This design was run with modified .lib files in place of the original ASAP7 PDK's. Gate delays, capacitances and power were changed (see the excerpt below), so these are not the results of the original ASAP7. The PDK's .lef, .gds and wire RC files are unchanged.

===== src/rtl/gru_param_loader_pkg.sv =====
// Shared constants, state encoding and size helpers for the GRU parameter loader.
package gru_pkg;

    localparam logic [3:0] SEL_NONE   = 4'd0;
    localparam logic [3:0] SEL_BIAS   = 4'd1;
    localparam logic [3:0] SEL_WEIGHT = 4'd2;

    typedef enum logic [2:0] {
        ST_IDLE,
        ST_REQ_B,
        ST_LD_B,
        ST_REQ_W,
        ST_LD_W,
        ST_FIN,
        ST_SWEEP
    } state_t;

    // Number of DW_MEM-wide words holding the whole bias vector.
    function automatic int bias_words(input int och, input int dw, input int dw_mem);
        return och * dw / dw_mem;
    endfunction

    // Number of DW_MEM-wide words holding one weight row.
    function automatic int wgt_words(input int ich, input int dw, input int dw_mem);
        return ich * dw / dw_mem;
    endfunction

endpackage


===== src/rtl/gru_param_loader_if.sv =====
// SDRAM burst-read bus plus parameter-store port, as seen by the loader.
interface gru_param_loader_if #(
    parameter int DW_MEM = 256,
    parameter int AW     = 24
);
    logic              rd_req;
    logic [AW-1:0]     rd_addr;
    logic [7:0]        rd_len;
    logic              rd_gnt;
    logic [DW_MEM-1:0] rd_data;
    logic              rd_valid;

    logic              p_en;
    logic              p_write;
    logic [3:0]        p_sel;
    logic [9:0]        p_addr;
    logic [DW_MEM-1:0] p_wdata;
    logic              w_valid;
    logic              w_last;

    modport master (
        output rd_req, rd_addr, rd_len,
        input  rd_gnt, rd_data, rd_valid,
        output p_en, p_write, p_sel, p_addr, p_wdata, w_valid, w_last
    );

    modport slave (
        input  rd_req, rd_addr, rd_len,
        output rd_gnt, rd_data, rd_valid,
        input  p_en, p_write, p_sel, p_addr, p_wdata, w_valid, w_last
    );
endinterface


===== src/rtl/gru_param_loader.sv =====
// Loads bias then weight words from SDRAM into the GRU parameter store and
// can replay the weight words out of the store for the MAC array.
module gru_param_loader
    import gru_pkg::*;
#(
    parameter int DW             = 16,
    parameter int DW_MEM         = 256,
    parameter int INPUT_CHANNEL  = 288,
    parameter int OUTPUT_CHANNEL = 256,
    parameter int AW             = 24
) (
    input  logic          clk,
    input  logic          rst,
    input  logic          start,
    input  logic [AW-1:0] base_addr,
    input  logic          sweep_start,
    output logic          busy,
    output logic          loaded,
    output logic          done,
    output logic          err,
    gru_param_loader_if.master bus
);

    localparam int         BIAS_WORDS = bias_words(OUTPUT_CHANNEL, DW, DW_MEM);
    localparam int         WGT_WORDS  = wgt_words(INPUT_CHANNEL, DW, DW_MEM);
    localparam logic [9:0] BIAS_LAST  = 10'(BIAS_WORDS - 1);
    localparam logic [9:0] WGT_LAST   = 10'(WGT_WORDS - 1);

    state_t            state, state_nxt;
    logic [AW-1:0]     base;
    logic [9:0]        cnt;
    logic              beat_ok, beat_bad;

    // next values for the registered output stage
    logic              nxt_en, nxt_swp, nxt_done;
    logic [3:0]        nxt_sel;
    logic [9:0]        nxt_addr;

    logic              p_en_q, swp_q;
    logic [3:0]        p_sel_q;
    logic [9:0]        p_addr_q;
    logic [DW_MEM-1:0] p_wdata_q;
    logic              w_valid_q, w_last_q;

    // Only beats inside a load phase are accepted; the FSM leaves the phase on
    // its final beat, so anything arriving later is a protocol error.
    assign beat_ok  = bus.rd_valid && (state == ST_LD_B || state == ST_LD_W);
    assign beat_bad = bus.rd_valid && !beat_ok;

    // State register.
    always_ff @(posedge clk) begin
        if (rst) state <= ST_IDLE;
        else     state <= state_nxt;
    end

    // Next-state logic; start has priority over sweep_start in IDLE.
    always_comb begin
        state_nxt = state;
        case (state)
            ST_IDLE: begin
                if (start)                     state_nxt = ST_REQ_B;
                else if (sweep_start && loaded) state_nxt = ST_SWEEP;
            end
            ST_REQ_B: if (bus.rd_gnt) state_nxt = ST_LD_B;
            ST_LD_B:  if (beat_ok && cnt == BIAS_LAST) state_nxt = ST_REQ_W;
            ST_REQ_W: if (bus.rd_gnt) state_nxt = ST_LD_W;
            ST_LD_W:  if (beat_ok && cnt == WGT_LAST) state_nxt = ST_FIN;
            ST_FIN:   state_nxt = ST_IDLE;
            ST_SWEEP: if (cnt == WGT_LAST) state_nxt = ST_IDLE;
            default:  state_nxt = ST_IDLE;
        endcase
    end

    // Output decode feeding the registered store-port stage.
    always_comb begin
        nxt_en   = 1'b0;
        nxt_sel  = SEL_NONE;
        nxt_addr = '0;
        nxt_swp  = 1'b0;
        nxt_done = 1'b0;
        case (state)
            ST_LD_B: if (beat_ok) begin
                nxt_en   = 1'b1;
                nxt_sel  = SEL_BIAS;
                nxt_addr = cnt;
            end
            ST_LD_W: if (beat_ok) begin
                nxt_en   = 1'b1;
                nxt_sel  = SEL_WEIGHT;
                nxt_addr = cnt;
            end
            ST_SWEEP: begin
                nxt_sel  = SEL_WEIGHT;
                nxt_addr = cnt;
                nxt_swp  = 1'b1;
            end
            ST_FIN:  nxt_done = 1'b1;
            default: ;
        endcase
    end

    // Beat/address counter, latched base, sticky status bits.
    always_ff @(posedge clk) begin
        if (rst) begin
            cnt    <= '0;
            base   <= '0;
            loaded <= 1'b0;
            err    <= 1'b0;
        end else begin
            if (state == ST_IDLE && start) begin
                base   <= base_addr;
                loaded <= 1'b0;
            end
            if (state == ST_FIN) loaded <= 1'b1;
            if (beat_bad)        err    <= 1'b1;
            // every phase change restarts the count from word 0
            if (state != state_nxt)                cnt <= '0;
            else if (beat_ok || state == ST_SWEEP) cnt <= cnt + 10'd1;
        end
    end

    // Registered store port; w_valid/w_last trail the sweep address by the
    // store's one-cycle read latency.
    always_ff @(posedge clk) begin
        if (rst) begin
            p_en_q    <= 1'b0;
            p_sel_q   <= SEL_NONE;
            p_addr_q  <= '0;
            p_wdata_q <= '0;
            swp_q     <= 1'b0;
            w_valid_q <= 1'b0;
            w_last_q  <= 1'b0;
            done      <= 1'b0;
        end else begin
            p_en_q    <= nxt_en;
            p_sel_q   <= nxt_sel;
            p_addr_q  <= nxt_addr;
            if (beat_ok) p_wdata_q <= bus.rd_data;
            swp_q     <= nxt_swp;
            w_valid_q <= swp_q;
            w_last_q  <= swp_q && (p_addr_q == WGT_LAST);
            done      <= nxt_done;
        end
    end

    assign busy        = (state != ST_IDLE);

    assign bus.rd_req  = (state == ST_REQ_B) || (state == ST_REQ_W);
    assign bus.rd_addr = (state == ST_REQ_B) ? base :
                         (state == ST_REQ_W) ? base + AW'(BIAS_WORDS) : '0;
    assign bus.rd_len  = (state == ST_REQ_B) ? 8'(BIAS_WORDS) :
                         (state == ST_REQ_W) ? 8'(WGT_WORDS) : 8'd0;

    assign bus.p_en    = p_en_q;
    assign bus.p_write = p_en_q;
    assign bus.p_sel   = p_sel_q;
    assign bus.p_addr  = p_addr_q;
    assign bus.p_wdata = p_wdata_q;
    assign bus.w_valid = w_valid_q;
    assign bus.w_last  = w_last_q;

endmodule


===== src/flat_wrapper.sv =====
// flat-port wrapper written by rule: the top's interface ports become plain ports
module gru_param_loader_flat import gru_pkg::*;
#(
    parameter int DW             = 16,
    parameter int DW_MEM         = 256,
    parameter int INPUT_CHANNEL  = 288,
    parameter int OUTPUT_CHANNEL = 256,
    parameter int AW             = 24
)
  (clk, rst, start, base_addr, sweep_start, busy, loaded, done, err, bus_rd_req, bus_rd_addr, bus_rd_len, bus_rd_gnt, bus_rd_data, bus_rd_valid, bus_p_en, bus_p_write, bus_p_sel, bus_p_addr, bus_p_wdata, bus_w_valid, bus_w_last);
  gru_param_loader_if #(.DW_MEM(DW_MEM), .AW(AW)) bus_i ();
  input  logic clk;
  input  logic rst;
  input  logic start;
  input  logic [AW-1:0] base_addr;
  input  logic sweep_start;
  output logic busy;
  output logic loaded;
  output logic done;
  output logic err;
  output wire logic [$bits(bus_i.rd_req)-1:0] bus_rd_req;
  output wire logic [$bits(bus_i.rd_addr)-1:0] bus_rd_addr;
  output wire logic [$bits(bus_i.rd_len)-1:0] bus_rd_len;
  input wire logic [$bits(bus_i.rd_gnt)-1:0] bus_rd_gnt;
  input wire logic [$bits(bus_i.rd_data)-1:0] bus_rd_data;
  input wire logic [$bits(bus_i.rd_valid)-1:0] bus_rd_valid;
  output wire logic [$bits(bus_i.p_en)-1:0] bus_p_en;
  output wire logic [$bits(bus_i.p_write)-1:0] bus_p_write;
  output wire logic [$bits(bus_i.p_sel)-1:0] bus_p_sel;
  output wire logic [$bits(bus_i.p_addr)-1:0] bus_p_addr;
  output wire logic [$bits(bus_i.p_wdata)-1:0] bus_p_wdata;
  output wire logic [$bits(bus_i.w_valid)-1:0] bus_w_valid;
  output wire logic [$bits(bus_i.w_last)-1:0] bus_w_last;
  assign bus_rd_req = bus_i.rd_req;
  assign bus_rd_addr = bus_i.rd_addr;
  assign bus_rd_len = bus_i.rd_len;
  assign bus_i.rd_gnt = bus_rd_gnt;
  assign bus_i.rd_data = bus_rd_data;
  assign bus_i.rd_valid = bus_rd_valid;
  assign bus_p_en = bus_i.p_en;
  assign bus_p_write = bus_i.p_write;
  assign bus_p_sel = bus_i.p_sel;
  assign bus_p_addr = bus_i.p_addr;
  assign bus_p_wdata = bus_i.p_wdata;
  assign bus_w_valid = bus_i.w_valid;
  assign bus_w_last = bus_i.w_last;
  gru_param_loader #(.DW(DW), .DW_MEM(DW_MEM), .INPUT_CHANNEL(INPUT_CHANNEL), .OUTPUT_CHANNEL(OUTPUT_CHANNEL), .AW(AW)) u_core (.clk(clk), .rst(rst), .start(start), .base_addr(base_addr), .sweep_start(sweep_start), .busy(busy), .loaded(loaded), .done(done), .err(err), .bus(bus_i));
endmodule

===== config.mk =====
export PLATFORM = asap7
export DESIGN_NAME = gru_param_loader_flat
export DESIGN_NICKNAME = d
export VERILOG_FILES = /design/src/rtl/gru_param_loader_pkg.sv /design/src/rtl/gru_param_loader_if.sv /design/src/rtl/gru_param_loader.sv /design/src/flat_wrapper.sv
export SDC_FILE = /design/constraint.sdc
export NUM_CORES = 1
export LEC_CHECK = 0
export BC_NLDM_LIB_FILES = /design/modified/asap7sc7p5t_AO_RVT_FF_nldm_211120.lib /design/modified/asap7sc7p5t_INVBUF_RVT_FF_nldm_220122.lib /design/modified/asap7sc7p5t_OA_RVT_FF_nldm_211120.lib /design/modified/asap7sc7p5t_SIMPLE_RVT_FF_nldm_211120.lib /design/modified/asap7sc7p5t_SEQ_RVT_FF_nldm_220123.lib
export BUFFER_PORTS_ARGS = -buffer_cell BUFx2_ASAP7_75t_R
export CAP_MARGIN = 20
export CORE_MARGIN = 2.5
export CORE_UTILIZATION = 45
export CORNER = BC
export CTS_CLUSTER_DIAMETER = 10
export DETAILED_ROUTE_END_ITERATION = 6
export MAX_ROUTING_LAYER = M5
export PLACE_DENSITY = 0.78
export SETUP_SLACK_MARGIN = 40.0
export SYNTH_ARGS = -nofsm -noshare
export SYNTH_HDL_FRONTEND = slang
export SYNTH_SLANG_ARGS = --single-unit

===== constraint.sdc =====
# times in ps, capacitances in fF
create_clock -name clk -period 140 [get_ports clk]
set_input_delay 21 -clock clk [delete_from_list [all_inputs] [get_ports clk]]
set_output_delay 21 -clock clk [all_outputs]
set_load 1 [all_outputs]

===== asap7_excerpts/config.mk =====
# Some lines of asap7/config.mk
# A value set with ?= is a default, which the design's own settings replace.
export DONT_USE_CELLS          = *x1p*_ASAP7* *xp*_ASAP7*
export DONT_USE_CELLS          += SDF* ICG*
export IO_PLACER_H             ?= M4
export IO_PLACER_V             ?= M5
export MIN_ROUTING_LAYER       ?= M2
export MIN_CLK_ROUTING_LAYER   ?= M4
export MAX_ROUTING_LAYER       ?= M7

===== asap7_excerpts/tech.lef =====
# Some lines of asap7/lef/asap7_tech_1x_201209.lef
LAYER M1
  TYPE ROUTING ;
  DIRECTION VERTICAL ;
  PITCH 0.036 ;
  WIDTH 0.018 ;
END M1
LAYER M2
  TYPE ROUTING ;
  DIRECTION HORIZONTAL ;
  WIDTH 0.018 ;
  PITCH 0.045 0.036 ;
END M2
LAYER M3
  TYPE ROUTING ;
  DIRECTION VERTICAL ;
  PITCH 0.036 ;
  WIDTH 0.018 ;
END M3
LAYER M4
  TYPE ROUTING ;
  DIRECTION HORIZONTAL ;
  PITCH 0.048 ;
  WIDTH 0.024 ;
END M4
LAYER M5
  TYPE ROUTING ;
  DIRECTION VERTICAL ;
  PITCH 0.048 ;
  WIDTH 0.024 ;
END M5
LAYER M6
  TYPE ROUTING ;
  DIRECTION HORIZONTAL ;
  PITCH 0.064 ;
  WIDTH 0.032 ;
END M6
LAYER M7
  TYPE ROUTING ;
  DIRECTION VERTICAL ;
  PITCH 0.064 ;
  WIDTH 0.032 ;
  TYPE ROUTING ;
  DIRECTION VERTICAL ;
END M7
# Some lines of asap7/lef/asap7sc7p5t_28_R_1x_220121a.lef
SITE asap7sc7p5t
  CLASS CORE ;
  SIZE 0.054 BY 0.270 ;
END asap7sc7p5t

===== asap7_excerpts/setRC.tcl =====
# Some lines of asap7/setRC.tcl
# kohm/um and fF/um, for estimates until the routed wires are extracted.
set_layer_rc -layer M2 -resistance 4.62311E-02 -capacitance 1.84542E-01
set_layer_rc -layer M3 -resistance 3.63251E-02 -capacitance 1.53955E-01
set_layer_rc -layer M4 -resistance 2.03083E-02 -capacitance 1.89434E-01
set_layer_rc -layer M5 -resistance 1.93005E-02 -capacitance 1.71593E-01
set_layer_rc -layer M6 -resistance 1.18619E-02 -capacitance 1.76146E-01
set_layer_rc -layer M7 -resistance 1.25311E-02 -capacitance 1.47030E-01
set_wire_rc -signal -resistance 3.23151E-02 -capacitance 1.73323E-01
set_wire_rc -clock -resistance 5.13971E-02 -capacitance 1.44549E-01

===== asap7_excerpts/modified/cells.lib =====
/* modified .lib: these are not the original PDK's values */
/* Excerpt of the modified library that the flow read. It holds, for a selection of cell families,
   the type with the most total area after synthesis (run 1). It also covers part of the worst setup
   path after layout (run 1). Delay tables are given for some arcs of that path, cut to the rows and
   columns near its slews and loads. The other tables are samples, cut to their first index points.
   All files have the units and conditions of the first. Other cells, attributes and tables are
   omitted. */
/* /design/modified/asap7sc7p5t_AO_RVT_FF_nldm_211120.lib (modified) */
library (asap7sc7p5t_AO_RVT_FF_nldm_211120) {
  delay_model : table_lookup;
  capacitive_load_unit (1,ff);
  leakage_power_unit : "1pW";
  time_unit : "1ps";
  voltage_unit : "1V";
  nom_voltage : 0.77;
  lu_table_template (delay_template_7x7_x1) {
    variable_1 : input_net_transition;
    variable_2 : total_output_net_capacitance;
  }
  power_lut_template (power_template_7x7_x1) {
    variable_1 : input_transition_time;
    variable_2 : total_output_net_capacitance;
  }
  cell (AO21x1_ASAP7_75t_R) {
    area : 0.08748;
    leakage_power () {
      value : 160.75;
    }
    pin (Y) {
      direction : output;
      function : "(A1 * A2) + (B)";
      max_capacitance : 46.08;
      timing () {
        related_pin : "A1";
        timing_sense : positive_unate;
        timing_type : combinational;
        cell_rise (delay_template_7x7_x1) {
          index_1 ("5, 10, 20");
          index_2 ("0.72, 1.44, 2.88");
          values ( \
            "9.8444, 11.6605, 14.9134", \
            "10.5454, 12.3644, 15.613", \
            "11.7059, 13.5582, 16.8414" \
          );
        }
      }
      internal_power () {
        related_pin : "B";
        when : "(!A1 * !A2)";
        rise_power (power_template_7x7_x1) {
          index_1 ("5, 10, 20");
          index_2 ("0.72, 1.44");
          values ( \
            "0.11958, 0.125206", \
            "0.113839, 0.118468", \
            "0.110477, 0.114673" \
          );
        }
      }
    }
    pin (A1) {
      direction : input;
      capacitance : 0.688209;
    }
    pin (A2) {
      direction : input;
      capacitance : 0.703932;
    }
    pin (B) {
      direction : input;
      capacitance : 0.704254;
    }
  }
}
/* /design/modified/asap7sc7p5t_INVBUF_RVT_FF_nldm_220122.lib (modified) */
library (asap7sc7p5t_INVBUF_RVT_FF_nldm_211120) {
  lu_table_template (delay_template_7x7_x1) {
    variable_1 : input_net_transition;
    variable_2 : total_output_net_capacitance;
  }
  cell (BUFx2_ASAP7_75t_R) {
    area : 0.0729;
    leakage_power () {
      value : 178.306;
    }
    pin (Y) {
      direction : output;
      function : "A";
      max_capacitance : 92.16;
    }
    pin (A) {
      direction : input;
      capacitance : 0.484715;
    }
  }
  cell (BUFx3_ASAP7_75t_R) {
    area : 0.08748;
    pin (Y) {
      direction : output;
      function : "A";
      max_capacitance : 92.16;
      timing () {
        related_pin : "A";
        timing_sense : positive_unate;
        timing_type : combinational;
        cell_rise (delay_template_7x7_x1) {
          index_1 ("5, 10, 20");
          index_2 ("1.44, 2.88");
          values ( \
            "6.03153, 6.90076", \
            "6.82646, 7.68435", \
            "8.22926, 9.0974" \
          );
        }
      }
    }
    pin (A) {
      direction : input;
      capacitance : 0.582551;
    }
  }
  cell (INVx1_ASAP7_75t_R) {
    area : 0.04374;
    leakage_power () {
      value : 63.6016;
    }
    pin (Y) {
      direction : output;
      function : "!A";
      max_capacitance : 46.08;
      timing () {
        related_pin : "A";
        timing_sense : negative_unate;
        timing_type : combinational;
        cell_rise (delay_template_7x7_x1) {
          index_1 ("5, 10, 20");
          index_2 ("0.72, 1.44, 2.88");
          values ( \
            "4.94214, 6.82132, 10.5011", \
            "6.34855, 8.42151, 12.0847", \
            "8.33889, 11.0924, 15.4313" \
          );
        }
      }
    }
    pin (A) {
      direction : input;
      capacitance : 0.74525;
    }
  }
}
/* /design/modified/asap7sc7p5t_OA_RVT_FF_nldm_211120.lib (modified) */
library (asap7sc7p5t_OA_RVT_FF_nldm_211120) {
  lu_table_template (delay_template_7x7_x1) {
    variable_1 : input_net_transition;
    variable_2 : total_output_net_capacitance;
  }
  power_lut_template (power_template_7x7_x1) {
    variable_1 : input_transition_time;
    variable_2 : total_output_net_capacitance;
  }
  cell (OA211x2_ASAP7_75t_R) {
    area : 0.11664;
    leakage_power () {
      value : 146.127;
    }
    pin (Y) {
      direction : output;
      function : "(A1 * B * C) + (A2 * B * C)";
      max_capacitance : 92.16;
      timing () {
        related_pin : "A1";
        timing_sense : positive_unate;
        timing_type : combinational;
        cell_rise (delay_template_7x7_x1) {
          index_1 ("5, 10, 20");
          index_2 ("1.44, 2.88");
          values ( \
            "15.4872, 17.7948", \
            "16.623, 18.854", \
            "18.8097, 21.0949" \
          );
        }
      }
      internal_power () {
        related_pin : "C";
        when : "(!A1 * A2 * B)";
        rise_power (power_template_7x7_x1) {
          index_1 ("5, 10, 20");
          index_2 ("1.44, 2.88");
          values ( \
            "0.203172, 0.208483", \
            "0.201288, 0.206419", \
            "0.198949, 0.203284" \
          );
        }
      }
    }
    pin (A1) {
      direction : input;
      capacitance : 0.557401;
    }
    pin (A2) {
      direction : input;
      capacitance : 0.587532;
    }
    pin (B) {
      direction : input;
      capacitance : 0.450128;
    }
    pin (C) {
      direction : input;
      capacitance : 0.460679;
    }
  }
}
/* /design/modified/asap7sc7p5t_SIMPLE_RVT_FF_nldm_211120.lib (modified) */
library (asap7sc7p5t_SIMPLE_RVT_FF_nldm_250407) {
  lu_table_template (delay_template_7x7) {
    variable_1 : input_net_transition;
    variable_2 : total_output_net_capacitance;
  }
  cell (AND2x2_ASAP7_75t_R) {
    area : 0.08748;
    pin (Y) {
      direction : output;
      function : "(A * B)";
      max_capacitance : 92.16;
      timing () {
        related_pin : "B";
        timing_sense : positive_unate;
        timing_type : combinational;
        cell_rise (delay_template_7x7) {
          index_1 ("5, 10");
          index_2 ("1.44, 2.88");
          values ( \
            "12.2242, 14.3338", \
            "13.4462, 15.5466" \
          );
        }
      }
    }
    pin (A) {
      direction : input;
      capacitance : 0.610769;
    }
    pin (B) {
      direction : input;
      capacitance : 0.623172;
    }
  }
  cell (AND3x1_ASAP7_75t_R) {
    area : 0.08748;
    cell_leakage_power : 93.4993;
    leakage_power () {
      value : 93.4993;
    }
    pin (Y) {
      direction : output;
      function : "(A * B * C)";
      max_capacitance : 46.08;
    }
    pin (A) {
      direction : input;
      capacitance : 0.705588;
    }
    pin (B) {
      direction : input;
      capacitance : 0.661443;
    }
    pin (C) {
      direction : input;
      capacitance : 0.69705;
    }
  }
  cell (MAJx2_ASAP7_75t_R) {
    area : 0.13122;
    cell_leakage_power : 246.232;
    leakage_power () {
      value : 246.232;
    }
    pin (Y) {
      direction : output;
      function : "(A * B) + (A * C) + (B * C)";
      max_capacitance : 92.16;
      timing () {
        related_pin : "A";
        timing_sense : positive_unate;
        timing_type : combinational;
        cell_rise (delay_template_7x7) {
          index_1 ("5, 10");
          index_2 ("1.44, 2.88, 5.76");
          values ( \
            "16.5783, 19.1432, 23.531", \
            "18.0192, 20.5801, 24.9572" \
          );
        }
      }
    }
    pin (A) {
      direction : input;
      capacitance : 0.547874;
    }
    pin (B) {
      direction : input;
      capacitance : 1.03808;
    }
    pin (C) {
      direction : input;
      capacitance : 0.89396;
    }
  }
  cell (NAND2x1_ASAP7_75t_R) {
    area : 0.08748;
    cell_leakage_power : 101.502;
    leakage_power () {
      value : 101.502;
    }
    pin (Y) {
      direction : output;
      function : "(!A) + (!B)";
      max_capacitance : 46.08;
      timing () {
        related_pin : "A";
        timing_sense : negative_unate;
        timing_type : combinational;
        cell_rise (delay_template_7x7) {
          index_1 ("5, 10");
          index_2 ("0.72, 1.44");
          values ( \
            "5.04071, 6.34218", \
            "6.10609, 7.41533" \
          );
        }
      }
    }
    pin (A) {
      direction : input;
      capacitance : 1.2732;
    }
    pin (B) {
      direction : input;
      capacitance : 1.27505;
    }
  }
  cell (NOR2x1_ASAP7_75t_R) {
    area : 0.08748;
    cell_leakage_power : 87.6172;
    leakage_power () {
      value : 87.6172;
    }
    pin (Y) {
      direction : output;
      function : "(!A * !B)";
      max_capacitance : 46.08;
      timing () {
        related_pin : "A";
        timing_sense : negative_unate;
        timing_type : combinational;
        cell_rise (delay_template_7x7) {
          index_1 ("5, 10, 20");
          index_2 ("0.72, 1.44, 2.88");
          values ( \
            "4.05001, 5.1776, 7.38302", \
            "4.77748, 5.94106, 8.15752", \
            "5.7147, 7.10201, 9.56484" \
          );
        }
      }
    }
    pin (A) {
      direction : input;
      capacitance : 0.969602;
    }
    pin (B) {
      direction : input;
      capacitance : 0.982729;
    }
  }
  cell (OR4x1_ASAP7_75t_R) {
    area : 0.10206;
    cell_leakage_power : 152.97;
    leakage_power () {
      value : 152.97;
    }
    pin (Y) {
      direction : output;
      function : "(A) + (B) + (C) + (D)";
      max_capacitance : 46.08;
      timing () {
        related_pin : "D";
        timing_sense : positive_unate;
        timing_type : combinational;
        cell_fall (delay_template_7x7) {
          index_1 ("10, 20");
          index_2 ("0.72, 1.44");
          values ( \
            "14.9753, 16.6144", \
            "15.8338, 17.4774" \
          );
        }
      }
    }
    pin (A) {
      direction : input;
      capacitance : 0.683207;
    }
    pin (B) {
      direction : input;
      capacitance : 0.638191;
    }
    pin (C) {
      direction : input;
      capacitance : 0.636827;
    }
    pin (D) {
      direction : input;
      capacitance : 0.655661;
    }
  }
  cell (TIELOx1_ASAP7_75t_R) {
    area : 0.04374;
    cell_leakage_power : 3.61899;
    leakage_power () {
      value : 3.61899;
    }
    pin (L) {
      direction : output;
      function : "0";
    }
  }
  cell (XOR2x2_ASAP7_75t_R) {
    area : 0.16038;
    cell_leakage_power : 205.036;
    leakage_power () {
      value : 205.036;
    }
    pin (Y) {
      direction : output;
      function : "(A * !B) + (!A * B)";
      max_capacitance : 92.16;
      timing () {
        related_pin : "B";
        timing_sense : non_unate;
        timing_type : combinational;
        cell_rise (delay_template_7x7) {
          index_1 ("10, 20, 40");
          index_2 ("1.44, 2.88, 5.76");
          values ( \
            "19.5519, 21.5737, 25.0149", \
            "21.8313, 23.8513, 27.2943", \
            "25.2414, 27.2525, 30.691" \
          );
        }
      }
    }
    pin (A) {
      direction : input;
      capacitance : 0.866369;
    }
    pin (B) {
      direction : input;
      capacitance : 0.941114;
    }
  }
}
/* /design/modified/asap7sc7p5t_SEQ_RVT_FF_nldm_220123.lib (modified) */
library (asap7sc7p5t_SEQ_RVT_FF_nldm_220123) {
  lu_table_template (delay_template_7x7) {
    variable_1 : input_net_transition;
    variable_2 : total_output_net_capacitance;
  }
  power_lut_template (passive_power_template_7x1) {
    variable_1 : input_transition_time;
  }
  cell (DFFHQNx1_ASAP7_75t_R) {
    area : 0.2916;
    leakage_power () {
      value : 230.568;
    }
    pin (QN) {
      direction : output;
      function : "IQN";
      max_capacitance : 46.08;
      timing () {
        related_pin : "CLK";
        timing_sense : non_unate;
        timing_type : rising_edge;
        cell_fall (delay_template_7x7) {
          index_1 ("5, 10, 20");
          index_2 ("1.44, 2.88, 5.76");
          values ( \
            "24.3365, 28.2645, 34.2893", \
            "25.3756, 29.3046, 35.3287", \
            "27.2225, 31.1473, 37.1734" \
          );
        }
      }
    }
    pin (CLK) {
      direction : input;
      capacitance : 0.490689;
      internal_power () {
        when : "(!D * !QN)";
        fall_power (passive_power_template_7x1) {
          index_1 ("5, 10");
          values ( \
            "0.868626, 0.861615" \
          );
        }
      }
    }
    pin (D) {
      direction : input;
      capacitance : 0.584069;
    }
    ff (IQN,IQNN) {
      clocked_on : "CLK";
      next_state : "!D";
    }
  }
}

(results with the modified .lib)
# The excerpt's cells in the synthesized netlist (run 1)
[synth_cell_usage]
columns = ["lib_cell", "n", "area_um2"]
rows = [
  ["DFFHQNx1", 312, 90.979],
  ["OA211x2", 284, 33.126],
  ["AO21x1", 261, 22.832],
  ["INVx1", 282, 12.335],
  ["BUFx2", 146, 10.643],
  ["NAND2x1", 34, 2.974],
  ["XOR2x2", 12, 1.925],
  ["NOR2x1", 20, 1.750],
  ["AND3x1", 17, 1.487],
  ["AND2x2", 16, 1.400],
  ["OR4x1", 12, 1.225],
  ["BUFx3", 4, 0.350],
  ["MAJx2", 2, 0.262],
  ["TIELOx1", 1, 0.044],
  ["types not in the excerpt (20)", 67, 7.829],
  ["total", 1470, 189.161],
]

# Worst setup path after layout (run 1), arc by arc
# Loads are pin plus wire capacitance. Wire resistance can move a delay away from a plain table lookup.
[layout_launch]
path_type = "register to output"
launch_clk_at_ps = 35.6
[layout_path_arcs]
columns = ["lib_cell", "arc", "edge_in_out", "input_wire_delay_ps", "input_slew_ps", "fanout", "load_fF", "arc_delay_ps"]
rows = [
  ["DFFHQNx1", "CLK to QN", "rise to fall", 0.0, 5.8, 2, 1.53, 24.7],
  ["OR4x1", "D to Y", "fall to fall", 0.1, 12.2, 1, 0.94, 15.6],
  ["OR3x2", "A to Y", "fall to fall", 0.1, 6.3, 6, 5.43, 16.8],
  ["OR5x1", "B to Y", "fall to fall", 0.8, 12.6, 2, 2.74, 20.8],
  ["XOR2x2", "B to Y", "fall to rise", 0.6, 13.2, 1, 1.54, 20.3],
  ["AND2x2", "B to Y", "rise to rise", 0.2, 7.2, 1, 1.45, 12.7],
  ["BUFx3", "A to Y", "rise to rise", 0.3, 7.2, 1, 2.09, 6.7],
]
[layout_path_end]
arrival_time_ps = 155.9
required_time_ps = 119.0
slack_ps = -36.9

(results with the modified .lib)
==> results of run 1 <==
area by class of cell:
cell class | count | share of cell area (%)
well taps | 150 | 1.449
multi-input cells | 719 | 25.35
flip-flops and latches | 312 | 30.14
repair buffers | 1143 | 35.71
clock inverters | 3 | 0.06760
clock buffers | 61 | 2.965
inverters | 286 | 4.206
tie cells | 8 | 0.1159
cells by family after synthesis:
kind of cell	share of synthesized area (%)
fa+ha+maj	0.1387
other cells	0.02312
compound gates	30.85
flops	48.10
buf+inv	12.59
simple gates	7.029
xor+xnor	1.272
sequential cells by signal (all words and copies together) (netlist names):
| signal | flops |
|---|---|
| u_core.bus.p_en | 1 |
| u_core.base | 24 |
| u_core.done | 1 |
| u_core.bus.w_last | 1 |
| u_core.bus.p_sel | 2 |
| u_core.err | 1 |
| u_core.swp_q | 1 |
| u_core.bus.p_wdata | 256 |
| u_core.bus.w_valid | 1 |
| u_core.loaded | 1 |
| u_core.cnt | 10 |
| u_core.bus.p_addr | 10 |
| u_core.state | 3 |
worst max path at each step:
stage | start | endpoint | slack, ps
2_1_floorplan | u_core.base[5]$_SDFFE_PP0P_ | bus_rd_addr[19] | 2
3_3_place_gp | u_core.state[0]$_SDFF_PP0_ | u_core.cnt[4]$_SDFFE_PP0P_ | 3
3_5_place_dp | u_core.base[6]$_SDFFE_PP0P_ | bus_rd_addr[17] | 3
4_1_cts | u_core.base[10]$_SDFFE_PP0P_ | bus_rd_addr[17] | -31
5_1_grt | u_core.base[10]$_SDFFE_PP0P_ | bus_rd_addr[17] | -40
6_report | u_core.base[10]$_SDFFE_PP0P_ | bus_rd_addr[17] | -37
power breakdown:
group / switching [W] / leakage [nW] / internal [W] / total, W
registers: 0.0000712 / 78.4 / 0.00439 / 0.00446
logic: 0.000897 / 334 / 0.00138 / 0.00228
clock network: 0.00119 / 15.5 / 0.00183 / 0.00302
routing by layer:
metal / up-vias / part of all wire [%]
M7: - / 0
M2: 10231 / 28
M4: 513 / 17
M1: 7024 / -
M3: 2177 / 46
M6: 0 / 0
M5: 0 / 8.7
timing repair:
item                                   in CTS  in global routing
setup buffers                              73                 38
endpoints found under the hold margin     282                  3
setup endpoints to repair                 337                492
pin swaps                                 109                120
gates resized for setup                   273                139
cloned                                     44                 20
hold buffers                              281                  3
through the flow:
step	hold WS [ps]	instances	cell area, um2
after global placement	22.17	2159	236.2
after detailed placement	21.83	2159	236.2
after floorplan	20.96	1477	195.8
after global routing	1.042	2682	301.9
after CTS	0.07767	2621	289.1
final	3.755	2682	301.9
worst min-delay path: cells and delay by family:
kind                   cells  cell delay, ps
buffers and inverters      2              14
AND/OR/NAND/NOR            1              10
cell usage in the layout, fill, tap and decap left out, types with 7 or more instances in the layout:
master	n
BUFx4_ASAP7_75t_R	19
INVx1_ASAP7_75t_R	280
AND2x2_ASAP7_75t_R	7
XOR2x2_ASAP7_75t_R	12
OR5x1_ASAP7_75t_R	8
AND3x1_ASAP7_75t_R	16
NAND2x1_ASAP7_75t_R	28
OAI21x1_ASAP7_75t_R	11
BUFx12f_ASAP7_75t_R	80
BUFx2_ASAP7_75t_R	848
AO21x1_ASAP7_75t_R	261
DFFHQNx1_ASAP7_75t_R	311
OA211x2_ASAP7_75t_R	284
TIELOx1_ASAP7_75t_R	8
BUFx6f_ASAP7_75t_R	99
BUFx8_ASAP7_75t_R	36
BUFx3_ASAP7_75t_R	108
OR4x1_ASAP7_75t_R	11
AND2x4_ASAP7_75t_R	9
NOR2x2_ASAP7_75t_R	14
OR3x1_ASAP7_75t_R	9
BUFx4f_ASAP7_75t_R	13
==> flow_results.org, run 1 <==
** Yosys
- Mapped Area :: 189.2 um2
- After synthesis, the most frequently instantiated cells are 312 x DFFHQNx1_ASAP7_75t_R, 284 x OA211x2_ASAP7_75t_R, 282 x INVx1_ASAP7_75t_R.
- Count of warnings emitted by yosys :: 1
- Synth Register Bits :: 312
- The synthesized netlist contains 34 unique library cells.
- In the post-synthesis netlist, the cell with the most instances is DFFHQNx1_ASAP7_75t_R.
- By area the synthesized netlist is led by DFFHQNx1_ASAP7_75t_R 48%, OA211x2_ASAP7_75t_R 18%, AO21x1_ASAP7_75t_R 12%.
- Post-synth ARST share :: 0%
- Dividing the synthesized area by the synthesized cell count gives about 0.13 um2.
- Share of the synthesized area in the top cell type :: 48.10%
- The share of the Yosys chip area taken by registers is about half.
- Primary flip-flop cell chosen by synthesis mapping :: DFFHQNx1_ASAP7_75t_R
- Syn Inst Count :: 1470
- Post-synthesis cell type with the largest combined area :: DFFHQNx1_ASAP7_75t_R

** Setup path
- In this run the worst path has a maximum fanout of 6.
- Number of cells on the worst reg-to-reg path :: 12
- Data arrival time of the critical path :: around 160 ps
- Worst reg-to-reg setup slack :: -12 ps
- On the critical path, the stage with the largest delay is an instance of DFFHQNx1_ASAP7_75t_R.
- Critical Path Sink Type :: output pin
- Family of cells with the greatest summed delay on the critical path :: simple AND/OR/NAND/NOR gates
- Worst Setup Path Type :: flip-flop to output pin
- The worst setup path is launched from a flip-flop.
- The signal on the critical path passes through OR4x1 -> OR3x2 -> OR5x1 -> XOR2x2 -> AND2x2 -> BUFx3.
- Critical Path Max Stage Delay :: approximately 25 ps
- Count of buffering cells on the critical path with inverters included :: 1
- For the worst setup path, the data required time is 119 ps.
- Source of the worst register-to-register timing path :: u_core.state[0]$_SDFF_PP0_
- R2r endpoint :: u_core.cnt[2]$_SDFFE_PP0P_
- Total stage count of the critical path :: 6

** Worst hold path
- Hold wc startpoint :: bus_rd_valid
- Path class of the lowest-slack min-delay path :: primary input to flip-flop
- Along the worst hold path, the cell count comes to 3.
- Terminating pin of the worst hold path :: u_core.bus.p_en$_SDFF_PP0_

** Clock network
- Worst-case clock buffer depth :: 3
- Worst-path clk slew :: 6 ps
- The H-tree was split into 2 levels.
- Buffers inserted during clock tree synthesis total 41.
- For this design, the sink count on the clock tree is ~310.
- TritonCTS built the clock tree.
- Root buffer cell :: BUFx4_ASAP7_75t_R
- At the later pin of the worst-skew pair, clock insertion delay measures 36 ps.

** Global routing
- Layer carrying the most global-route usage :: M3
- Via count of the first global-routing pass :: 17715
- The first global-routing pass estimated approximately 11 mm of wire.
- Largest net degree at the start of global routing :: 79
- Global Route M3 Usage :: 26.26%
- Global-route congestion overflow total :: 0
- M2 layer usage reported by global route :: 25.16%
- Global routing consumed, on the M4 layer, 7.293% of the routing resources.
- Across every metal layer, demand over resource in global routing totals between 10% and 20%.

** Timing
- Hold violation total from the final report :: 0
- Tightest Pin Transition :: 85.67 ps
- Final setup fails :: 39
- Once routing completed, OpenROAD measured the worst setup slack at -36.85 ps.
- Pins Over Slew Limit :: 0
- Timing would allow up to around 5.7 GHz.
- Unrepaired setup endpoints after global routing :: yes
- Setup total negative slack on the finished layout was measured at -783.4 ps.
- The worst pin sits at a relative slew slack of 73.23%.
- The worst path uses 126.3% of the clock period.
- The routed design could run at a clock period as short as between 150 and 200 ps.
- The clock arrives with 2.649 ps of skew.

** Pwr
- For this design the static power due to leakage is 428.2 nW.
- Across the VDD grid, the largest voltage drop is between 15000 and 20000 uV.
- Power per standard cell area :: about 32000 mW/mm2
- The completed layout was analyzed and its total power is 0.009758 W.

** Layout
- Filler cell count in the final layout :: around 1400
- Across the whole layout, storage elements account for just over 90 um2.
- Layout area overhead :: 59.62%
- Post-layout net count :: around 2800
- Diode count :: 0
- Final core area utilization :: 73.05%
- In the final layout, the multi-input gates occupy between 70 and 80 um2.
- In the final layout, the share of cells above drive strength 1 is 62.01%.

** Run
- Maxcap violations :: 0

** Route
- After detailed routing, the M4 layer carries 1.415 mm of wire.
- After detailed routing, the total wire length is 8.301 mm.
- Antenna viol nets, final :: 0
- The pre-antenna-repair detailed-routing pass consisted of 4 iterations.
- Summed over all nets, wire length on M3 after detailed routing comes to around 3.8 mm.
- After detailed routing, the wire length on M2 is ~2.3 mm.
- The first routing iteration left 546 violations.
- Routed wire length per instance :: 3.095 um
- After detailed routing, the number of vias per cell comes to 7.437.
- The routed layout has 19945 vias.
- Residual DRC :: 0

** Die
- The die is roughly 26 um wide.
- Once the floorplan was initialized, standard cells occupied 45.76% of the core.
- In this run the core area contains 75 standard-cell rows.
- Total die area :: 650.4 um2
- Chip height :: 25.50 um
- I/O Pins :: 597
- In this run the standard cell core region covers 413.3 um2.

** Placement
- Detailed placement ended at an HPWL of 4.997 mm.
- In this run the tool buffered the top-level ports with 588 buffer cells.
- Final estimated routing congestion in global placement :: 0.6385
- Prior to clock tree synthesis, the placed netlist has a worst setup slack of approximately 3.1 ps.

** Status
- The checks that failed: negative setup slack.
- Status :: finished with violations
Note: power is estimated with default switching activity, not from simulation.
==> run 2, diff against run 1 <==
--- a/config.mk
+++ b/config.mk
@@ -16,6 +16,7 @@
 export MAX_ROUTING_LAYER = M5
 export PLACE_DENSITY = 0.78
 export SETUP_SLACK_MARGIN = 40.0
+export SKIP_LAST_GASP = 1
 export SYNTH_ARGS = -nofsm -noshare
 export SYNTH_HDL_FRONTEND = slang
 export SYNTH_SLANG_ARGS = --single-unit
(results with the modified .lib)
==> flow_results.org, run 2 (synthesis results as in run 1) <==
** Status
- Status :: finished with violations
- The final reports fail on negative setup slack.

** Clock network
- TritonCTS clock tree :: done
- Clock insertion delay at the later pin of the skew report :: around 36 ps
- Counting along the longest clock path gives a buffer depth of 3.
- CTS H-tree depth :: 2
- Number of clock sinks :: 312
- After clock tree synthesis, the clock-pin slew on the worst setup and hold paths is 6 ps.
- Cts bufs inserted :: 41
- Root buffer cell :: BUFx4_ASAP7_75t_R

** Setup path
- Critical Path Max Stage Delay :: approximately 24 ps
- Number of cells on the worst reg-to-reg path :: 11
- Source of the worst register-to-register timing path :: u_core.state[0]$_SDFF_PP0_
- Critical Path Sink Type :: output pin
- Slowest stage cell, crit path :: DFFHQNx1_ASAP7_75t_R
- Data arrival time of the critical path :: 151 ps
- Required time at the worst-slack endpoint :: 119 ps
- Together, buffers and inverters on the worst path number 2.
- The setup path with the least slack is of type flip-flop to output pin.
- Family of cells with the greatest summed delay on the critical path :: simple AND/OR/NAND/NOR gates
- STA classifies the critical path startpoint as a flip-flop.
- Worst path cell trace :: OR4x1 -> OR3x2 -> OR4x2 -> BUFx6f -> OAI21x1 -> AND3x1 -> BUFx3
- In this run the worst path has a maximum fanout of 5.
- R2r endpoint :: u_core.cnt[2]$_SDFFE_PP0P_
- The setup check on the worst reg-to-reg path leaves a slack of -0.04 ps.

** Global routing
- All-layer global routing usage :: around 17%
- Global-route congestion overflow total :: 0
- The first global-routing pass estimated 10.69 mm of wire.
- Entering global routing, the biggest net connects 79 pins.
- The number of global-route vias before repair came to 17766.

** Worst hold path
- Path class of the lowest-slack min-delay path :: primary input to flip-flop
- The worst hold path terminates at u_core.bus.p_en$_SDFF_PP0_.
- Hold wc startpoint :: bus_rd_valid
- Counting instances, the worst hold path has a depth of 3.

** Timing
- Setup repair after global routing could not meet its margin everywhere.
- Setup violations remaining at the end of the flow were counted as 28.
- In the post-route analysis, the smallest setup slack over all paths is -31.54 ps.
- After layout, the worst path uses 122.5% of the clock period.
- Final worst path period need :: approximately 170 ps
- Worst-case clock skew :: roughly 3.2 ps
- Pins Over Slew Limit :: 0
- Timing would allow up to 5.830 GHz.
- At the pin with the least slew margin, the transition time is approximately 100 ps.
- Hold violation total from the final report :: 0
- Headroom to the max-slew limit came out at 67.95%.

** Layout
- After routing the design area is 297.6 um2.
- Final core area utilization :: 72.00%
- Layout area overhead :: 57.34%
- The register with the most flip-flops in the layout has 256 of them.
- The net count of the finished layout is between 2000 and 3000.
- Share of cells above drive strength 1 :: 61.21%
- The number of antenna diodes in the final layout is 0.
- Post-route non-filler standard cell count :: 2674
- Leaving out fill and tap cells, the most frequent cells in the layout are 854 x BUFx2_ASAP7_75t_R, 311 x DFFHQNx1_ASAP7_75t_R, 284 x OA211x2_ASAP7_75t_R, 281 x INVx1_ASAP7_75t_R, 261 x AO21x1_ASAP7_75t_R.
- Leaving out fill and tap cells, the most frequent cell in the layout is BUFx2_ASAP7_75t_R.

** Route
- Dividing the detail-routed wire length by the instance count gives roughly 3.0 um.
- Using the TritonRoute via totals, the vias-per-cell ratio works out to 7.304.
- After the first detailed-routing iteration, the DRC count stood at 581.
- The detail route stage leaves a number of antenna-violating nets equal to 0.
- Post-detailed-routing wire length :: 8.006 mm
- The final route contains 19531 vias.
- In the routed design, unresolved DRC markers number 0.
- Before antenna repair, the detailed router went through 5 iterations.

** Pwr
- The worst-case IR drop observed on VDD is 18660 uV.
- Leakage dissipation :: between 400 and 500 nW
- Power per standard cell area :: 32380 mW/mm2

** Run
- Max-cap violations in this run came to 0.

** Die
- In this run the standard cell core region covers 413.3 um2.
- Chip height :: 25.50 um
- For this configuration, the core starts out at a cell density of 45.76%.
- I/O Pins :: between 500 and 600
- Width of the die :: between 20 and 30 um
- Total die area :: 650.4 um2
- Site row count :: 75

** Placement
- Placed cells :: 2159
- Cell area after placement :: 236.2 um2
- Once detailed placement completed, the half-perimeter wirelength came to 4.997 mm.
- Final estimated routing congestion in global placement :: 0.6385
- OpenSTA, run right after detailed placement, puts the worst setup slack at 3.122 ps.
- Count of buffers inserted at the top-level ports :: a little under 600
## run 2: cell types whose count changed in the layout (fill, tap and decap cells not counted), moves of 2 or more
cell	change
NAND2x1_ASAP7_75t_R	+3
BUFx12f_ASAP7_75t_R	-15
BUFx2_ASAP7_75t_R	+6
BUFx6f_ASAP7_75t_R	-6
NOR2x1_ASAP7_75t_R	+14
BUFx8_ASAP7_75t_R	+2
NAND2x2_ASAP7_75t_R	-3
NOR2x2_ASAP7_75t_R	-14
BUFx3_ASAP7_75t_R	+2
## run 2: worst register-to-register path, stage delays in order (launching register included)
cell,delay [ps]
DFFHQNx2_ASAP7_75t_R,31
INVx5_ASAP7_75t_R,6
BUFx6f_ASAP7_75t_R,6
BUFx6f_ASAP7_75t_R,6
BUFx12f_ASAP7_75t_R,6
BUFx12f_ASAP7_75t_R,6
BUFx6f_ASAP7_75t_R,6
OA21x2_ASAP7_75t_R,9
OAI21x1_ASAP7_75t_R,7
AND4x1_ASAP7_75t_R,24
BUFx6f_ASAP7_75t_R,9
AND3x4_ASAP7_75t_R,16
## run 2: worst max-delay path by stage
stage                                  from                         end  depth (start not counted)
6_report        u_core.base[7]$_SDFFE_PP0P_             bus_rd_addr[21]                          7
5_1_grt         u_core.base[7]$_SDFFE_PP0P_             bus_rd_addr[21]                          7
4_1_cts        u_core.base[10]$_SDFFE_PP0P_             bus_rd_addr[17]                          6
3_5_place_dp    u_core.base[6]$_SDFFE_PP0P_             bus_rd_addr[17]                          6
3_3_place_gp     u_core.state[0]$_SDFF_PP0_  u_core.cnt[4]$_SDFFE_PP0P_                          7
2_1_floorplan   u_core.base[5]$_SDFFE_PP0P_             bus_rd_addr[19]                          5
## run 2: what timing repair did
action,CTS,global route
resized for setup,231,104
cloned,44,15
pin swaps,68,79
endpoints found under the hold margin,282,1
hold buffers,281,1
setup buffers,73,37
endpoints found under the setup margin,337,471
## run 2: power breakdown
part           internal (W)  switching, W  total [W]
combinational       0.00131      0.000871    0.00219
sequential          0.00439     0.0000680    0.00446
clock               0.00183       0.00116    0.00299
## run 2: final cells by class
| type | instances | area, um2 |
|---|---|---|
| Sequential cell | 312 | 90.99 |
| Tap cell | 150 | 4.374 |
| Tie cell | 8 | 0.3499 |
| Timing Repair Buffer | 1135 | 104.4 |
| Clock buffer | 61 | 8.952 |
| Fill cell | 1435 | 115.7 |
| Multi-Input combinational cell | 719 | 75.67 |
| Inverter | 286 | 12.68 |
| Clock inverter | 3 | 0.2041 |
## run 2: through the flow
stage | power (W) | hold WS, ps | TNS (ps)
6_report | 0.009637 | 2.182 | -563.0
5_1_grt | 0.009790 | -0.1875 | -691.5
4_1_cts | 0.009411 | 0.07767 | -527.0
3_5_place_dp | 0.005944 | 21.83 | 0
3_3_place_gp | 0.005932 | 22.17 | 0
2_1_floorplan | 0.005537 | 20.96 | 0
## run 2: metal layers
layer  up-vias  track usage, %  wire, um
M7           -               -         0
M4         450           6.973      1319
M3        2115           26.19      3741
M5           0           5.878       634
M2        9958           25.19      2310
M1        7008               -         -
M6           0               -         0
==> run 3, diff against run 2 <==
--- a/config.mk
+++ b/config.mk
@@ -6,7 +6,7 @@
 export NUM_CORES = 1
 export LEC_CHECK = 0
 export BC_NLDM_LIB_FILES = /design/modified/asap7sc7p5t_AO_RVT_FF_nldm_211120.lib /design/modified/asap7sc7p5t_INVBUF_RVT_FF_nldm_220122.lib /design/modified/asap7sc7p5t_OA_RVT_FF_nldm_211120.lib /design/modified/asap7sc7p5t_SIMPLE_RVT_FF_nldm_211120.lib /design/modified/asap7sc7p5t_SEQ_RVT_FF_nldm_220123.lib
-export BUFFER_PORTS_ARGS = -buffer_cell BUFx2_ASAP7_75t_R
+export BUFFER_PORTS_ARGS = -buffer_cell BUFx4_ASAP7_75t_R
 export CAP_MARGIN = 20
 export CORE_MARGIN = 2.5
 export CORE_UTILIZATION = 45
(results with the modified .lib)
==> flow_results.org, run 3 (synthesis results as in run 1) <==
** Status
- The checks that failed: negative setup slack.
- The run finished, with violations left.

** Layout
- Share of cells above drive strength 1 :: between 50% and 60%
- Filler cell count in the final layout :: 1601
- Summing all multi-input logic gate instances after layout gives ~76 um2.
- 0 antenna diodes ended up in the layout.
- Commonest non-fill, non-tap cell in the layout :: BUFx4_ASAP7_75t_R
- Summing all flip-flop and latch instances after layout gives 90.99 um2.
- Largest register FFs :: 256
- Final non-filler cell area :: 307.5 um2
- Final core area utilization :: 74.39%
- Layout area overhead :: 62.56%
- After the last flow step, the layout net total stands at 2600.
- Most frequent cells in the layout :: 550 x BUFx4_ASAP7_75t_R, 311 x DFFHQNx1_ASAP7_75t_R, 284 x OA211x2_ASAP7_75t_R, 261 x AO21x1_ASAP7_75t_R, 254 x INVx1_ASAP7_75t_R

** Setup path
- Cell with the most instances on the worst path :: BUFx6f_ASAP7_75t_R
- For the worst setup path, the data arrival time is 154 ps.
- Worst Setup Path Type :: flip-flop to output pin
- In this design, the stage delay of the slowest critical-path cell is 25 ps.
- STA puts the critical path data required time at ~120 ps.
- Among all stages on the critical path, the largest delay is contributed by DFFHQNx1_ASAP7_75t_R.
- R2r endpoint :: u_core.cnt[4]$_SDFFE_PP0P_
- Worst path cell trace :: OR4x1 -> OR3x2 -> BUFx6f -> OR3x1 -> XOR2x2 -> AND2x4 -> BUFx6f
- The worst register-to-register path has a setup slack of -5 ps.
- Along the worst path, the maximum fanout reaches 5.
- Nature of the critical path startpoint :: flip-flop
- Number of cells on the worst reg-to-reg path :: 9
- Family of cells with the greatest summed delay on the critical path :: simple AND/OR/NAND/NOR gates
- In this run the critical register-to-register path is launched from u_core.state[0]$_SDFF_PP0_.
- Count of buffering cells on the critical path with inverters included :: 2
- Critical Path Sink Type :: output pin

** Route
- Residual DRC :: 0
- In the routed layout, each cell is associated on average with a via count of ~7.4.
- Antenna viol nets, final :: 0
- Via count :: about 18000
- For this run, the detailed router's first-pass iteration total came to 4.
- Detailed Route Iter0 Violations :: approximately 460
- Post-detailed-routing wire length :: 7.717 mm
- After detailed routing, the average wire length per cell comes to 3.098 um.

** Pwr
- The design draws 0.009958 W.
- Peak ir drop on the vdd network :: 14290 uV
- In this run the static leakage power is 463.3 nW.
- Power per standard cell area :: 32390 mW/mm2

** Placement
- Final estimated routing congestion in global placement :: 0.6463
- Cell area after placement :: 252.7 um2
- During placement, the flow inserted port buffers numbering 588.
- Post-detail-place hpwl :: 5.057 mm

** Global routing
- Global routing consumed, over all layers together, around 16% of the routing resources.
- For this run the aggregate overflow at the end of global routing stands at 0.
- Via count of the first global-routing pass :: between 15000 and 20000
- Wire length of the first global-routing pass :: between 10 and 15 mm
- Entering global routing, the biggest net connects 66 pins.

** Die
- Placeable core region :: 413.3 um2
- For this design the top-level I/O count stands at roughly 600.
- Width of the die :: 25.50 um
- Once the floorplan was initialized, standard cells occupied between 40 and 50% of the core.
- Total die area :: 650.4 um2
- The initialized floorplan defines 75 standard-cell rows.
- From bottom edge to top edge, the die measures 25.50 um.

** Clock network
- Cts bufs inserted :: 41
- Clock tree synthesis found a total of 312 sinks.
- Counting along the longest clock path gives a buffer depth of 3.
- The clock tree synthesis step divided the H-tree into 2 levels.
- TritonCTS clock tree :: done
- Clock-pin slew was measured on the worst setup and hold paths at 7 ps.
- Clock insertion delay at the later pin of the skew report :: 36 ps
- The cell sitting at the root of the clock tree is a BUFx4_ASAP7_75t_R.

** Timing
- Hold violation total from the final report :: 0
- Final cycle utilization of the critical path :: 124.8%
- Maximum clock frequency :: 5.724 GHz
- Setup repair after global routing could not meet its margin everywhere.
- Tightest Pin Transition :: 60.23 ps
- The total count of max-transition violations in the final report came to 0.
- The smallest clock period supported by the final layout is computed as about 170 ps.
- Measured against its own limit, the worst slew margin works out to roughly four fifths.
- On the final layout, the worst clock skew is 3.014 ps.
- Slack of the critical path :: -34.69 ps
- Setup violations remaining at the end of the flow were counted as 38.
- WHS :: between 3 and 4 ps

** Worst hold path
- Path class of the lowest-slack min-delay path :: primary input to flip-flop
- Hold wc startpoint :: bus_rd_data[254]
- For hold timing, the worst endpoint is u_core.bus.p_wdata[254]$_SDFFE_PP0P_.
- Worst Hold Depth :: 2

** Run
- Across the run, the number of max-cap violations was 0.
[run 3: cell count changes in the layout (fill, tap and decap cells not counted), sizes merged]
cell	before	now
BUF	1196	1013
[run 3: final cells by class]
cell class | instances | area share, %
tap | 150 | 1.422
timing repair buffer | 946 | 36.58
clock buffer | 67 | 3.129
clock inverter | 3 | 0.06638
multi-input combinational | 719 | 24.85
sequential | 312 | 29.59
tie | 8 | 0.1138
inverter | 286 | 4.253
[run 3: routing by layer]
layer / GRT usage (%) / vias up / routed length [um]
M7: - / - / 0
M6: - / 0 / 0
M5: 7.435 / 0 / 783
M4: 7.478 / 482 / 1283
M3: 22.40 / 1798 / 3345
M2: 24.90 / 9581 / 2305
M1: - / 6636 / -
[run 3: worst reg2reg max path, stage delays in order, from the launching register on]
cell	delay [ps]
DFFHQNx2_ASAP7_75t_R	32
BUFx3_ASAP7_75t_R	9
BUFx12f_ASAP7_75t_R	6
BUFx12f_ASAP7_75t_R	7
NAND3x2_ASAP7_75t_R	7
OR2x6_ASAP7_75t_R	11
AND4x1_ASAP7_75t_R	18
AND4x1_ASAP7_75t_R	23
BUFx6f_ASAP7_75t_R	9
AND3x4_ASAP7_75t_R	16
[run 3: worst max path at each step]
stage                                       endpoint  slack, ps                    startpoint  depth (start not counted)
after global routing                 bus_rd_addr[15]        -39  u_core.base[10]$_SDFFE_PP0P_                          7
after floorplan                      bus_rd_addr[19]          2   u_core.base[5]$_SDFFE_PP0P_                          5
final                                bus_rd_addr[15]        -35  u_core.base[10]$_SDFFE_PP0P_                          7
after CTS                            bus_rd_addr[17]        -30  u_core.base[10]$_SDFFE_PP0P_                          6
after detailed placement  u_core.cnt[4]$_SDFFE_PP0P_          3    u_core.state[0]$_SDFF_PP0_                          7
after global placement    u_core.cnt[4]$_SDFFE_PP0P_          3    u_core.state[0]$_SDFF_PP0_                          7
[run 3: through the flow]
stage                     TNS (ps)  std cells  setup slack [ps]
final                       -575.5       2491            -34.69
after global routing        -734.8       2491            -38.72
after CTS                   -475.3       2357            -30.18
after detailed placement         0       2151             3.079
after global placement           0       2151             2.613
after floorplan                  0       1477             2.324
[run 3: power breakdown]
part / internal (W) / total, W / leakage (nW) / switching (W)
Clock: 0.00195 / 0.00313 / 16.6 / 0.00118
Sequential: 0.00439 / 0.00446 / 78.4 / 0.0000687
Combinational: 0.00153 / 0.00237 / 368 / 0.000841
Total: 0.00787 / 0.00996 / 463 / 0.00209
[run 3: what timing repair did]
item	4_1_cts	5_1_grt
hold buffers	3	38
setup buffers	73	83
gates cloned	60	13
endpoints found under the hold margin	6	38
resized for setup	276	160
pin swaps	81	82
endpoints found under the setup margin	371	603
